**config.mk**
```make
export PLATFORM = ihp-sg13g2
export DESIGN_NAME = song_sequencer
export DESIGN_NICKNAME = d
export VERILOG_FILES = /design/src/rtl/song_sequencer.sv
export SDC_FILE = /design/constraint.sdc
export NUM_CORES = 1
export LEC_CHECK = 0
export ABC_AREA = 1
export BUFFER_PORTS_ARGS = -buffer_cell sg13g2_buf_2
export CORE_MARGIN = 17
export CORE_UTILIZATION = 55
export DETAILED_ROUTE_END_ITERATION = 7
export GPL_ROUTABILITY_DRIVEN = 0
export PLACE_DENSITY = 0.9
export RECOVER_POWER = 25
export SYNTH_ARGS = -nofsm -noshare
export SYNTH_HDL_FRONTEND = slang
export SYNTH_SLANG_ARGS = --single-unit
```
**constraint.sdc**
```tcl
create_clock -name clk -period 2.25 [get_ports clk]
set_input_delay 0.45 -clock clk [delete_from_list [all_inputs] [get_ports clk]]
set_output_delay 0.45 -clock clk [all_outputs]
set_load 0.05 [all_outputs]
```
**src/rtl/song_sequencer.sv**
```systemverilog
// song_sequencer: upstream stage of the note player.
//
// Walks an external song ROM (synchronous, 1-cycle read). It presents one {note, duration} pair
// at a time with a one-cycle load strobe. It then waits for the note player to report completion
// before it fetches the next entry. It signals end-of-song to the top-level control FSM.
//
// Optional build feature (macro SONG_LOOP_EN):
//   defined   - at end of song, restart from entry 0 if play is high; otherwise go idle
//   undefined - end of song always returns to idle
//
// Ports:
//   clk              in   system clock
//   reset            in   synchronous, active-high reset
//   play             in   1 = may fetch/advance, 0 = hold position
//   song             in   song select
//   note_done        in   completion from the note player (one count per high cycle)
//   rom_addr         out  {song_q, index}, combinational
//   rom_data         in   {note, duration}, valid the cycle after rom_addr
//   note_to_load     out  registered note code
//   duration_to_load out  registered duration
//   load_new_note    out  one-cycle strobe while in the load state
//   song_done        out  one-cycle end-of-song pulse (registered)
module song_sequencer #(
  parameter int unsigned NOTE_W = 6,
  parameter int unsigned DUR_W  = 6,
  parameter int unsigned SONG_W = 2,
  parameter int unsigned IDX_W  = 5
) (
  input  logic                     clk,
  input  logic                     reset,
  input  logic                     play,
  input  logic [SONG_W-1:0]        song,
  input  logic                     note_done,
  output logic [SONG_W+IDX_W-1:0]  rom_addr,
  input  logic [NOTE_W+DUR_W-1:0]  rom_data,
  output logic [NOTE_W-1:0]        note_to_load,
  output logic [DUR_W-1:0]         duration_to_load,
  output logic                     load_new_note,
  output logic                     song_done
);

  typedef enum logic [2:0] {
    StIdle,
    StAddr,
    StData,
    StLoad,
    StWaitDone
  } state_e;

  localparam logic [IDX_W-1:0] LastIdx = '1;

  state_e              state_q, state_d;
  logic [IDX_W-1:0]    index_q, index_d;
  logic [SONG_W-1:0]   song_q, song_d;
  logic                pending_q, pending_d;
  logic [NOTE_W-1:0]   note_q, note_d;
  logic [DUR_W-1:0]    dur_q, dur_d;
  logic                song_done_q, song_done_d;

  logic [NOTE_W-1:0]   rom_note;
  logic [DUR_W-1:0]    rom_dur;
  logic                end_song;

  assign rom_note = rom_data[NOTE_W+DUR_W-1:DUR_W];
  assign rom_dur  = rom_data[DUR_W-1:0];

  always_comb begin
    state_d     = state_q;
    index_d     = index_q;
    song_d      = song_q;
    pending_d   = pending_q;
    note_d      = note_q;
    dur_d       = dur_q;
    song_done_d = 1'b0;
    end_song    = 1'b0;

    if (state_q != StIdle && song != song_q) begin
      // A song change restarts the new song from the top and wins over everything else.
      song_d    = song;
      index_d   = '0;
      pending_d = 1'b0;
      state_d   = StAddr;
    end else begin
      unique case (state_q)
        StIdle: begin
          song_d = song;
          if (play) begin
            state_d = StAddr;
          end
        end
        StAddr: begin
          state_d = StData;
        end
        StData: begin
          if (rom_dur == '0) begin
            // A zero duration marks the end of the song.
            end_song = 1'b1;
          end else begin
            note_d  = rom_note;
            dur_d   = rom_dur;
            state_d = StLoad;
          end
        end
        StLoad: begin
          state_d = StWaitDone;
        end
        StWaitDone: begin
          if (note_done || pending_q) begin
            if (index_q == LastIdx) begin
              end_song = 1'b1;
            end else if (play) begin
              index_d   = index_q + 1'b1;
              pending_d = 1'b0;
              state_d   = StAddr;
            end else begin
              // Hold the completion until play returns.
              pending_d = 1'b1;
            end
          end
        end
        default: begin
          state_d = StIdle;
        end
      endcase

      if (end_song) begin
        song_done_d = 1'b1;
        index_d     = '0;
        pending_d   = 1'b0;
`ifdef SONG_LOOP_EN
        state_d     = play ? StAddr : StIdle;
`else
        state_d     = StIdle;
`endif
      end
    end
  end

  always_ff @(posedge clk) begin
    if (reset) begin
      state_q     <= StIdle;
      index_q     <= '0;
      song_q      <= '0;
      pending_q   <= 1'b0;
      note_q      <= '0;
      dur_q       <= '0;
      song_done_q <= 1'b0;
    end else begin
      state_q     <= state_d;
      index_q     <= index_d;
      song_q      <= song_d;
      pending_q   <= pending_d;
      note_q      <= note_d;
      dur_q       <= dur_d;
      song_done_q <= song_done_d;
    end
  end

  assign rom_addr         = {song_q, index_q};
  assign note_to_load     = note_q;
  assign duration_to_load = dur_q;
  assign load_new_note    = (state_q == StLoad);
  assign song_done        = song_done_q;

endmodule

```
==> impl_metrics.py, run 1 <==
metrics = {
    "place": {
        "dpl.hpwl_um": 3510,
        "portBuffers": 38,
    },
    "drt": {
        "num_vias": 1098,
        "firstDrtPassIters": 4,
        "drt_wl_total_um": 4170,
        "drtIter0Drc": 84,
        "wl_per_cell_um": 19.5,
        "route.antenna.remaining_nets": 0,
        "drcViolationCount": 0,
        "via_per_inst": 5.13,
    },
    "floorplan": {
        "rows": 16,
        "fp.dieH_um": 97.4,
        "initial_core_util_pct": 58.2,
        "coreArea_sq_mm": 0.00380,
        "die_x_um": 97.4,
        "die_area_sq_mm": 0.00949,
        "tapCellCount": 0,
        "ios": 39,
    },
    "cts": {
        "clkLatencyLatePin_ps": 200,
        "cts_inserted_buffers": 5,
        "clk_path_buf_depth": 2,
        "cts_resized": 0,
        "hold_buffers": 0,
        "clockRootBuffer": "buf_2",
        "postCtsSetupBuffers": 0,
        "clock_sinks": 24,
        "clkSlewWorstSetupHoldPaths_ps": 70,
        "cts_tree": "done",
        "h-tree-depth": 2,
    },
    "yosys": {
        "muxShareOfSynthArea_pct": 0,
        "avgSynthCellArea_sq_um": 15.0,
        "synth_comb_area_leader": "simple AND/OR/NAND/NOR gates",
        "synth_xor_area_share_pct": 3.94,
        "synth-seq-cells": 24,
        "syn_area_sq_mm": 0.00221,
        "ys_warn_count": 1,
        "synth_seq_area_share_pct": 53.2,
        "yosys-top-cells-area": "dfrbpq_1, nor2_1, nand2_1",
        "yosysTopAreaCell": "dfrbpq_1",
        "synthSimpleGateAreaFrac_pct": 35.4,
        "yosysTopAreaCellShare_pct": 53.2,
        "synth_cells": 147,
        "synth_compound_area_share_pct": 2.87,
        "ys_types": 20,
    },
    "grt": {
        "grt_pass1_vias": 1062,
        "grt_usage_pct": 6.69,
        "antenna_found_initial": 0,
        "grt_pass1_wl_um": 6780,
        "grt_start_max_net_pins": 9,
        "grt.overflow.total": 0,
    },
    "timing": {
        "slew_headroom_pct": 90.8,
        "clock_skew_ps": 12.2,
        "worst_slew_pin_slew_ps": 230,
        "rsz0062_at_grt": "no",
        "drv_fanout": 0,
        "layout_min_cycle_time_ps": 1290,
        "finalHoldViolCount": 0,
        "setup_viol": 0,
        "max_freq_mhz": 774,
        "period_share_pct": 57.4,
        "holdWs_ps": 312,
        "slew_violations": 0,
        "finalSetupTns_ps": 0,
    },
    "final_layout": {
        "drive_above_1_share_pct": 21.0,
        "final_common_cell": "nor2_1",
        "area_delta_synth_final_pct": 24.2,
        "fillers": 194,
        "fin_nets": 234,
        "final_cell_mix": "nor2_1, buf_2, dfrbpq_1, tiehi, nand2_1",
        "diodes": 0,
        "final_core_utilization_pct": 72.2,
    },
    "flow_run": {
        "maxCapViolations": 0,
    },
    "worst_setup_path": {
        "regToRegSetupSlack_ps": 1010,
        "crit_arrival_ps": 1350,
        "reg2reg_from": "state_q[2]$_SDFFE_PP0P_",
        "startpoint_type": "input port",
        "rr_endpoint": "note_to_load[1]$_SDFFE_PP0P_",
        "cp-endpoint": "note_to_load[1]$_SDFFE_PP0P_",
        "endpoint_kind": "flip-flop",
        "reg2reg_depth": 7,
        "setup.worst_path.start": "song[0]",
        "critPathRequiredTime_ps": 2310,
        "worstPathMaxFanout": 8,
        "worstSetupPathType": "input port to flip-flop",
    },
    "worst_hold_path": {
        "hold_path.class": "flip-flop to flip-flop",
        "whs_path_depth": 2,
    },
    "outcome": {
        "status": "finished clean",
    },
    "pwr": {
        "power.density_mw_per_mm2": 335,
        "power_w": 0.000921,
        "power.leakage_nw": 76.3,
        "ir_drop_v": 0.00186,
    },
}
[worst max-delay path, cell delays in order]
cell	delay [ps]
buf_2	60
xnor2_1	90
nand2_1	90
nor2b_1	70
nand2_1	180
inv_2	90
buf_1	170
nor2_1	60
nor3_1	100
[area by class of cell]
class,count,area [sq um],area share (%)
sequential,24,1180,42.8
multi-input combinational,108,929,33.8
timing repair buffer,42,357,13.0
tie,24,174,6.34
inverter,11,65.3,2.38
clock buffer,5,45.4,1.65
[metal layers]
| metal | vias to the layer above | wire [um] | global-route usage [%] | share of wire, % |
|---|---|---|---|---|
| Metal5 | - | 0 | 0 | 0 |
| Metal4 | 0 | 118 | 0 | 2.8 |
| Metal3 | 32 | 1460 | 8.32 | 35 |
| Metal2 | 477 | 2590 | 20.0 | 62 |
| Metal1 | 589 | - | - | - |
[power breakdown]
part	internal, W	total, W	switching (W)
clock network	0.0000446	0.000129	0.0000840
logic	0.0000565	0.000163	0.000106
registers	0.000614	0.000629	0.0000152
total	0.000715	0.000921	0.000205
[per-stage QoR]
stage	cell area, sq um	cells	worst slack (ps)
5_1_grt	2750	214	881
2_1_floorplan	2380	170	1130
3_5_place_dp	2720	209	837
3_3_place_gp	2720	209	935
4_1_cts	2770	214	1020
6_report	2750	214	958
[synthesized netlist by cell type]
| cell type | instances |
|---|---|
| a21oi_1 | 7 |
| buf_2 | 1 |
| nand2b_2 | 1 |
| nor2b_1 | 7 |
| inv_1 | 8 |
| nor2_1 | 37 |
| dfrbpq_1 | 24 |
| xnor2_1 | 4 |
| nor2_2 | 4 |
| nand2_2 | 3 |
| xor2_1 | 2 |
| nand3_1 | 5 |
| nor3_2 | 1 |
| nand2b_1 | 1 |
| nor3_1 | 15 |
| inv_2 | 3 |
| buf_1 | 1 |
| tiehi | 1 |
| nand2_1 | 21 |
| buf_4 | 1 |
[sequential cells by signal, indices dropped and copies added, names as in the netlist]
register	flops
duration_to_load	6
pending_q	1
state_q	3
note_to_load	6
index_q	5
song_done	1
song_q	2
[logic make-up after synthesis]
logic type / after synthesis
DFF: 24
other: 1
xor gates and xnor gates: 6
buffers and inverters: 14
and+or+nand+nor: 95
AOI/OAI and AO/OA: 7
[worst min path at each step]
stage | from | end | slack [ps]
final | pending_q$_SDFFE_PP0P_ | pending_q$_SDFFE_PP0P_ | 310
after global placement | pending_q$_SDFFE_PP0P_ | pending_q$_SDFFE_PP0P_ | 290
after global routing | pending_q$_SDFFE_PP0P_ | pending_q$_SDFFE_PP0P_ | 330
after detailed placement | pending_q$_SDFFE_PP0P_ | pending_q$_SDFFE_PP0P_ | 290
after CTS | pending_q$_SDFFE_PP0P_ | pending_q$_SDFFE_PP0P_ | 310
after floorplan | pending_q$_SDFFE_PP0P_ | pending_q$_SDFFE_PP0P_ | 270
Power figures use the tool's default switching activity.
==> inputs of run 2 (changes only) <==
--- a/config.mk
+++ b/config.mk
@@ -5,13 +5,13 @@
 export SDC_FILE = /design/constraint.sdc
 export NUM_CORES = 1
 export LEC_CHECK = 0
-export ABC_AREA = 1
+export ABC_AREA = 0
 export BUFFER_PORTS_ARGS = -buffer_cell sg13g2_buf_2
 export CORE_MARGIN = 17
-export CORE_UTILIZATION = 55
+export CORE_UTILIZATION = 52
 export DETAILED_ROUTE_END_ITERATION = 7
 export GPL_ROUTABILITY_DRIVEN = 0
-export PLACE_DENSITY = 0.9
+export PLACE_DENSITY = 0.85
 export RECOVER_POWER = 25
 export SYNTH_ARGS = -nofsm -noshare
 export SYNTH_HDL_FRONTEND = slang
==> constraint.sdc (replaced) <==
create_clock -name clk -period 1.2 [get_ports clk]
set_input_delay 0.24 -clock clk [delete_from_list [all_inputs] [get_ports clk]]
set_output_delay 0.24 -clock clk [all_outputs]
set_load 0.05 [all_outputs]
==> run 2 against run 1 <==
  * Worst setup slack got worse by 830 ps
  * Count of clock-buffer cells in the layout is the same
  * Core utilization fell by 3.8 points
  * Critical path type is now flip-flop to output port
  * Worst hold slack got worse by 100 ps
==> impl_metrics.py, run 2 <==
metrics = {
    "outcome": {
        "status": "finished clean",
    },
    "cts": {
        "clock_sinks": 24,
        "clockRootBuffer": "buf_2",
        "clkSlewWorstSetupHoldPaths_ps": 70,
        "h-tree-depth": 2,
        "clk_path_buf_depth": 2,
        "hold_buffers": 0,
        "cts_inserted_buffers": 5,
        "clkLatencyLatePin_ps": 190,
        "cts_tree": "done",
    },
    "drt": {
        "drt_wl_total_um": 4400,
        "drcViolationCount": 0,
        "wl_per_cell_um": 21.8,
        "metal3_length_um": 1650,
        "via_per_inst": 5.51,
        "num_vias": 1113,
        "drtIter0Drc": 79,
        "route.antenna.remaining_nets": 0,
        "drt-metal2-wl_um": 2610,
        "top_layer_used": "Metal4",
        "firstDrtPassIters": 4,
        "dr_wl_metal4_um": 136,
    },
    "yosys": {
        "synth-main-ff-cell": "dfrbpq_1",
        "avgSynthCellArea_sq_um": 18.0,
        "yosysMostFrequentCell": "nor2b_1",
        "yosysTopAreaCellShare_pct": 50.3,
        "ys_warn_count": 1,
        "synth_seq_area_share_pct": 50.3,
        "yosys-top-cells-area": "dfrbpq_1, nor2b_1, mux2_1",
        "synthTopCellsByCount": "nor2b_1, dfrbpq_1, mux2_1",
        "ys_types": 32,
        "yosysTopAreaCell": "dfrbpq_1",
        "synth-seq-cells": 24,
        "synth_cells": 130,
        "syn_area_sq_mm": 0.00234,
    },
    "pwr": {
        "power_w": 0.00157,
        "power.leakage_nw": 96.4,
        "ir_drop_v": 0.00375,
        "power.density_mw_per_mm2": 536,
    },
    "timing": {
        "setup_viol": 0,
        "worst_slew_pin_slew_ps": 233,
        "finalSetupTns_ps": 0,
        "setup_ws_ps": 129,
        "slew_violations": 0,
        "max_freq_mhz": 933,
        "clock_skew_ps": 5.12,
        "finalHoldViolCount": 0,
        "period_share_pct": 89.3,
        "drv_fanout": 0,
        "rsz0062_at_grt": "no",
        "slew_headroom_pct": 90.7,
        "layout_min_cycle_time_ps": 1070,
    },
    "grt": {
        "grt_pass1_vias": 1099,
        "grt_start_max_net_pins": 9,
        "antenna_found_initial": 0,
        "grt_usage_pct": 6.28,
        "grt.overflow.total": 0,
        "grt_pass1_wl_um": 6990,
    },
    "worst_hold_path": {
        "hold_path.class": "input port to flip-flop",
    },
    "floorplan": {
        "tapCellCount": 0,
        "initial_core_util_pct": 54.5,
        "coreArea_sq_mm": 0.00429,
        "ios": 39,
        "rows": 17,
        "die_x_um": 101,
        "fp.dieH_um": 101,
        "die_area_sq_mm": 0.0102,
    },
    "worst_setup_path": {
        "critPathRequiredTime_ps": 960,
        "endpoint_kind": "output port",
        "crit_arrival_ps": 830,
        "startpoint_type": "flip-flop",
        "worstPathMaxFanout": 7,
        "worstSetupPathType": "flip-flop to output port",
    },
    "place": {
        "dpl_worst_slack_ps": 11.5,
        "portBuffers": 38,
        "dpl.hpwl_um": 3670,
        "place_inst": 196,
    },
    "flow_run": {
        "maxCapViolations": 0,
    },
    "final_layout": {
        "final_cell_mix": "buf_2, nor2b_1, tiehi",
        "final_common_cell": "buf_2",
        "drive_above_1_share_pct": 23.8,
        "diodes": 0,
        "fin_nets": 222,
        "fin_cells": 202,
        "area_delta_synth_final_pct": 25.6,
        "fillers": 224,
    },
}
==> run 2: area by class of cell <==
cell class                      count  area, sq um  area share (%)
Clock buffer                        5         45.4            1.55
Inverter                            4         21.8           0.742
Multi-Input combinational cell     95         1080            36.9
Sequential cell                    24         1180            40.2
Tie cell                           24          174            5.94
Timing Repair Buffer               50          432            14.7
==> run 2: path summary, 6_finish.rpt <==
check | cells past startpoint | to | from | slack, ps
max reg2reg | 5 | duration_to_load[5]$_SDFFE_PP0P_ | song_q[1]$_SDFFE_PP0P_ | 130
min reg2reg | 2 | pending_q$_SDFFE_PP0P_ | pending_q$_SDFFE_PP0P_ | 320
min | 2 | song_q[1]$_SDFFE_PP0P_ | song[1] | 210
max | 3 | load_new_note | state_q[0]$_SDFFE_PP0P_ | 130
==> run 2: through the flow <==
step / area [sq um] / hold WS, ps / utilization, %
5_1_grt: 2930 / 167 / 68.4
3_5_place_dp: 2880 / 307 / 67.2
6_report: 2930 / 207 / 68.4
4_1_cts: 2930 / 195 / 68.3
2_1_floorplan: 2500 / 284 / -
3_3_place_gp: 2880 / 298 / 67.2
==> run 2: worst max-delay path, cell delays in order, from the launching register on <==
cell and delay, ps:
dfrbpq_2 240, buf_1 120, and2_1 120, buf_2 150
==> run 2: cell families (layout without fill, tap and decap cells) <==
logic type | Yosys count | after routing | synth area share [%]
buffers and inverters | 10 | 59 | 3.65
and+or+nand+nor | 69 | 69 | 29.7
other | 1 | 24 | 0.311
DFF | 24 | 24 | 50.3
xor gates and xnor gates | 3 | 3 | 1.86
muxes | 12 | 12 | 9.48
AOI/OAI and AO/OA | 11 | 11 | 4.66
==> run 2: layer usage <==
layer,vias to the layer above,GRT usage (%)
Metal3,36,8.64
Metal5,-,0
Metal2,489,17.8
Metal4,0,0
Metal1,588,-
==> run 2: where the power goes <==
group / switching (W) / internal (W) / total, W
sequential: 0.0000204 / 0.00111 / 0.00113
combinational: 0.000112 / 0.0000910 / 0.000203
clock: 0.000151 / 0.0000834 / 0.000235
total: 0.000284 / 0.00129 / 0.00157
==> run 2: what timing repair did <==
action | in CTS | in global routing
resized for setup | 0 | 4
setup endpoints to repair | 0 | 3
setup buffers | 0 | 1
==> inputs of run 3 (changes only) <==
--- a/config.mk
+++ b/config.mk
@@ -12,7 +12,7 @@
 export DETAILED_ROUTE_END_ITERATION = 7
 export GPL_ROUTABILITY_DRIVEN = 0
 export PLACE_DENSITY = 0.85
-export RECOVER_POWER = 25
+export RECOVER_POWER = 100
 export SYNTH_ARGS = -nofsm -noshare
 export SYNTH_HDL_FRONTEND = slang
 export SYNTH_SLANG_ARGS = --single-unit
==> run 3 against run 2 <==
  * Power barely moved
  * Clock power is essentially flat
  * Die area did not move
  * Global-route usage did not move
  * Combinational power about the same
  * Wire length is essentially flat
  * Non-clock buffer count stayed put
  * Clock skew rose by 0.90 ps
  * Count of clock-buffer cells in the layout unchanged
  * Register-to-register slack about the same
  * Via count up 1.3%
  * Critical path type is now flip-flop to flip-flop
  * Largest cell class unchanged
==> impl_metrics.py, run 3 (synthesis gave the netlist of run 2 again) <==
metrics = {
    "outcome": {
        "status": "finished clean",
    },
    "drt": {
        "firstDrtPassIters": 4,
        "drt_wl_total_um": 4410,
        "via_per_inst": 5.58,
        "drtIter0Drc": 100,
        "route.antenna.remaining_nets": 0,
        "drcViolationCount": 0,
        "dr_wl_metal4_um": 184,
        "drt-metal2-wl_um": 2550,
        "metal3_length_um": 1670,
        "top_layer_used": "Metal4",
        "wl_per_cell_um": 21.8,
        "num_vias": 1127,
    },
    "cts": {
        "h-tree-depth": 2,
        "cts_inserted_buffers": 5,
        "clkLatencyLatePin_ps": 190,
        "cts_tree": "done",
        "clkSlewWorstSetupHoldPaths_ps": 60,
        "clock_sinks": 24,
        "clk_path_buf_depth": 2,
        "clockRootBuffer": "buf_2",
    },
    "grt": {
        "grt_usage_pct": 6.28,
        "antenna_found_initial": 0,
        "grt.overflow.total": 0,
        "grt_pass1_wl_um": 6990,
        "grt_pass1_vias": 1099,
        "grt_start_max_net_pins": 9,
    },
    "worst_setup_path": {
        "worstPathMaxFanout": 8,
        "reg2reg_from": "song_q[1]$_SDFFE_PP0P_",
        "setup.worst_path.start": "song_q[1]$_SDFFE_PP0P_",
        "critPathRequiredTime_ps": 1280,
        "cp_slowest_cell": "and4_2",
        "endpoint_kind": "flip-flop",
        "startpoint_type": "flip-flop",
        "crit_arrival_ps": 1160,
        "worstSetupPathType": "flip-flop to flip-flop",
        "slowest_delay_ps": 270,
        "path_cells": "xor2_1 > nor2_2 > and4_2 > buf_8 > mux2_1",
    },
    "floorplan": {
        "fp.dieH_um": 101,
        "tapCellCount": 0,
        "die_x_um": 101,
        "ios": 39,
        "rows": 17,
        "die_area_sq_mm": 0.0102,
        "coreArea_sq_mm": 0.00429,
        "initial_core_util_pct": 54.5,
    },
    "pwr": {
        "ir_drop_v": 0.00385,
        "power.share.clock_pct": 15.0,
        "internal-power_w": 0.00129,
        "power_w": 0.00157,
        "share_comb_of_total_power_pct": 12.9,
        "p_switching_w": 0.000285,
        "seqPwrFrac_pct": 72.2,
        "power.leakage_nw": 95.4,
        "swShare_pct": 18.1,
        "power.density_mw_per_mm2": 539,
    },
    "timing": {
        "period_share_pct": 89.5,
        "drv_fanout": 0,
        "holdWs_ps": 207,
        "rsz0062_at_grt": "no",
        "finalSetupTns_ps": 0,
        "clock_skew_ps": 6.02,
        "max_freq_mhz": 931,
        "layout_min_cycle_time_ps": 1070,
        "worst_slew_pin_slew_ps": 235,
        "setup_ws_ps": 126,
        "setup_viol": 0,
        "finalHoldViolCount": 0,
        "slew_headroom_pct": 90.6,
        "slew_violations": 0,
    },
    "worst_hold_path": {
        "hold_path.class": "input port to flip-flop",
        "min_from": "song[1]",
    },
    "flow_run": {
        "maxCapViolations": 0,
    },
    "final_layout": {
        "final_cell_mix": "buf_1, nor2b_1, tiehi",
        "diodes": 0,
        "fillers": 234,
        "multi_input_area_sq_mm": 0.00108,
        "fin_nets": 222,
        "drive_above_1_share_pct": 18.3,
        "final_common_cell": "buf_1",
        "fin_cells": 202,
        "area_delta_synth_final_pct": 24.8,
        "register_area_sq_mm": 0.00118,
    },
    "place": {
        "portBuffers": 38,
        "place_inst": 196,
        "dpl.hpwl_um": 3670,
        "dpl_worst_slack_ps": 11.5,
    },
}
[run 3: changes by cell type in the layout (fill, tap and decap cells not counted)]
cell   previous run  this run
buf_1            20        31
buf_2            34        23
[run 3: power groups by stage]
stage          clock network (W)  registers (W)  logic [W]
2_1_floorplan                  0        0.00116   0.000126
3_3_place_gp                   0        0.00115   0.000196
3_5_place_dp                   0        0.00115   0.000202
4_1_cts                 0.000249        0.00113   0.000203
5_1_grt                 0.000278        0.00113   0.000220
6_report                0.000235        0.00113   0.000202
[run 3: final timing paths]
path / end / slack [ps] / cells after the start
worst max-delay path: duration_to_load[3]$_SDFFE_PP0P_ / 130 / 5
worst min-delay path: song_q[1]$_SDFFE_PP0P_ / 210 / 2
worst max register to register: duration_to_load[3]$_SDFFE_PP0P_ / 130 / 5
worst min register to register: pending_q$_SDFFE_PP0P_ / 320 / 2
[run 3: worst max-delay path, delay by kind of cell, from the launching register on]
family	cells	cell delay, ps
flops	1	200
mux	1	160
xor+xnor	1	110
simple gates	2	370
buf+inv	1	120
[run 3: stage by stage]
stage                     util, %  instance area (sq um)
after CTS                    68.3                   2930
after floorplan                 -                   2500
after detailed placement     67.2                   2880
final                        68.0                   2910
after global placement       67.2                   2880
after global routing         68.0                   2910
[run 3: area by class of cell]
class / instances / area share (%)
clock buffer: 5 / 1.56
timing repair buffer: 50 / 14.1
inverter: 4 / 0.747
tie: 24 / 5.98
multi-input combinational: 95 / 37.1
sequential: 24 / 40.5
[run 3: routing by layer]
metal / up-vias / GRT usage, %
Metal3: 42 / 8.64
Metal1: 588 / -
Metal5: - / 0
Metal4: 0 / 0
Metal2: 497 / 17.8
[run 3: what timing repair did]
action                     CTS  global route
gates resized for setup      0             4
hold buffers                 0             0
setup buffers                0             1
setup endpoints to repair    0             3
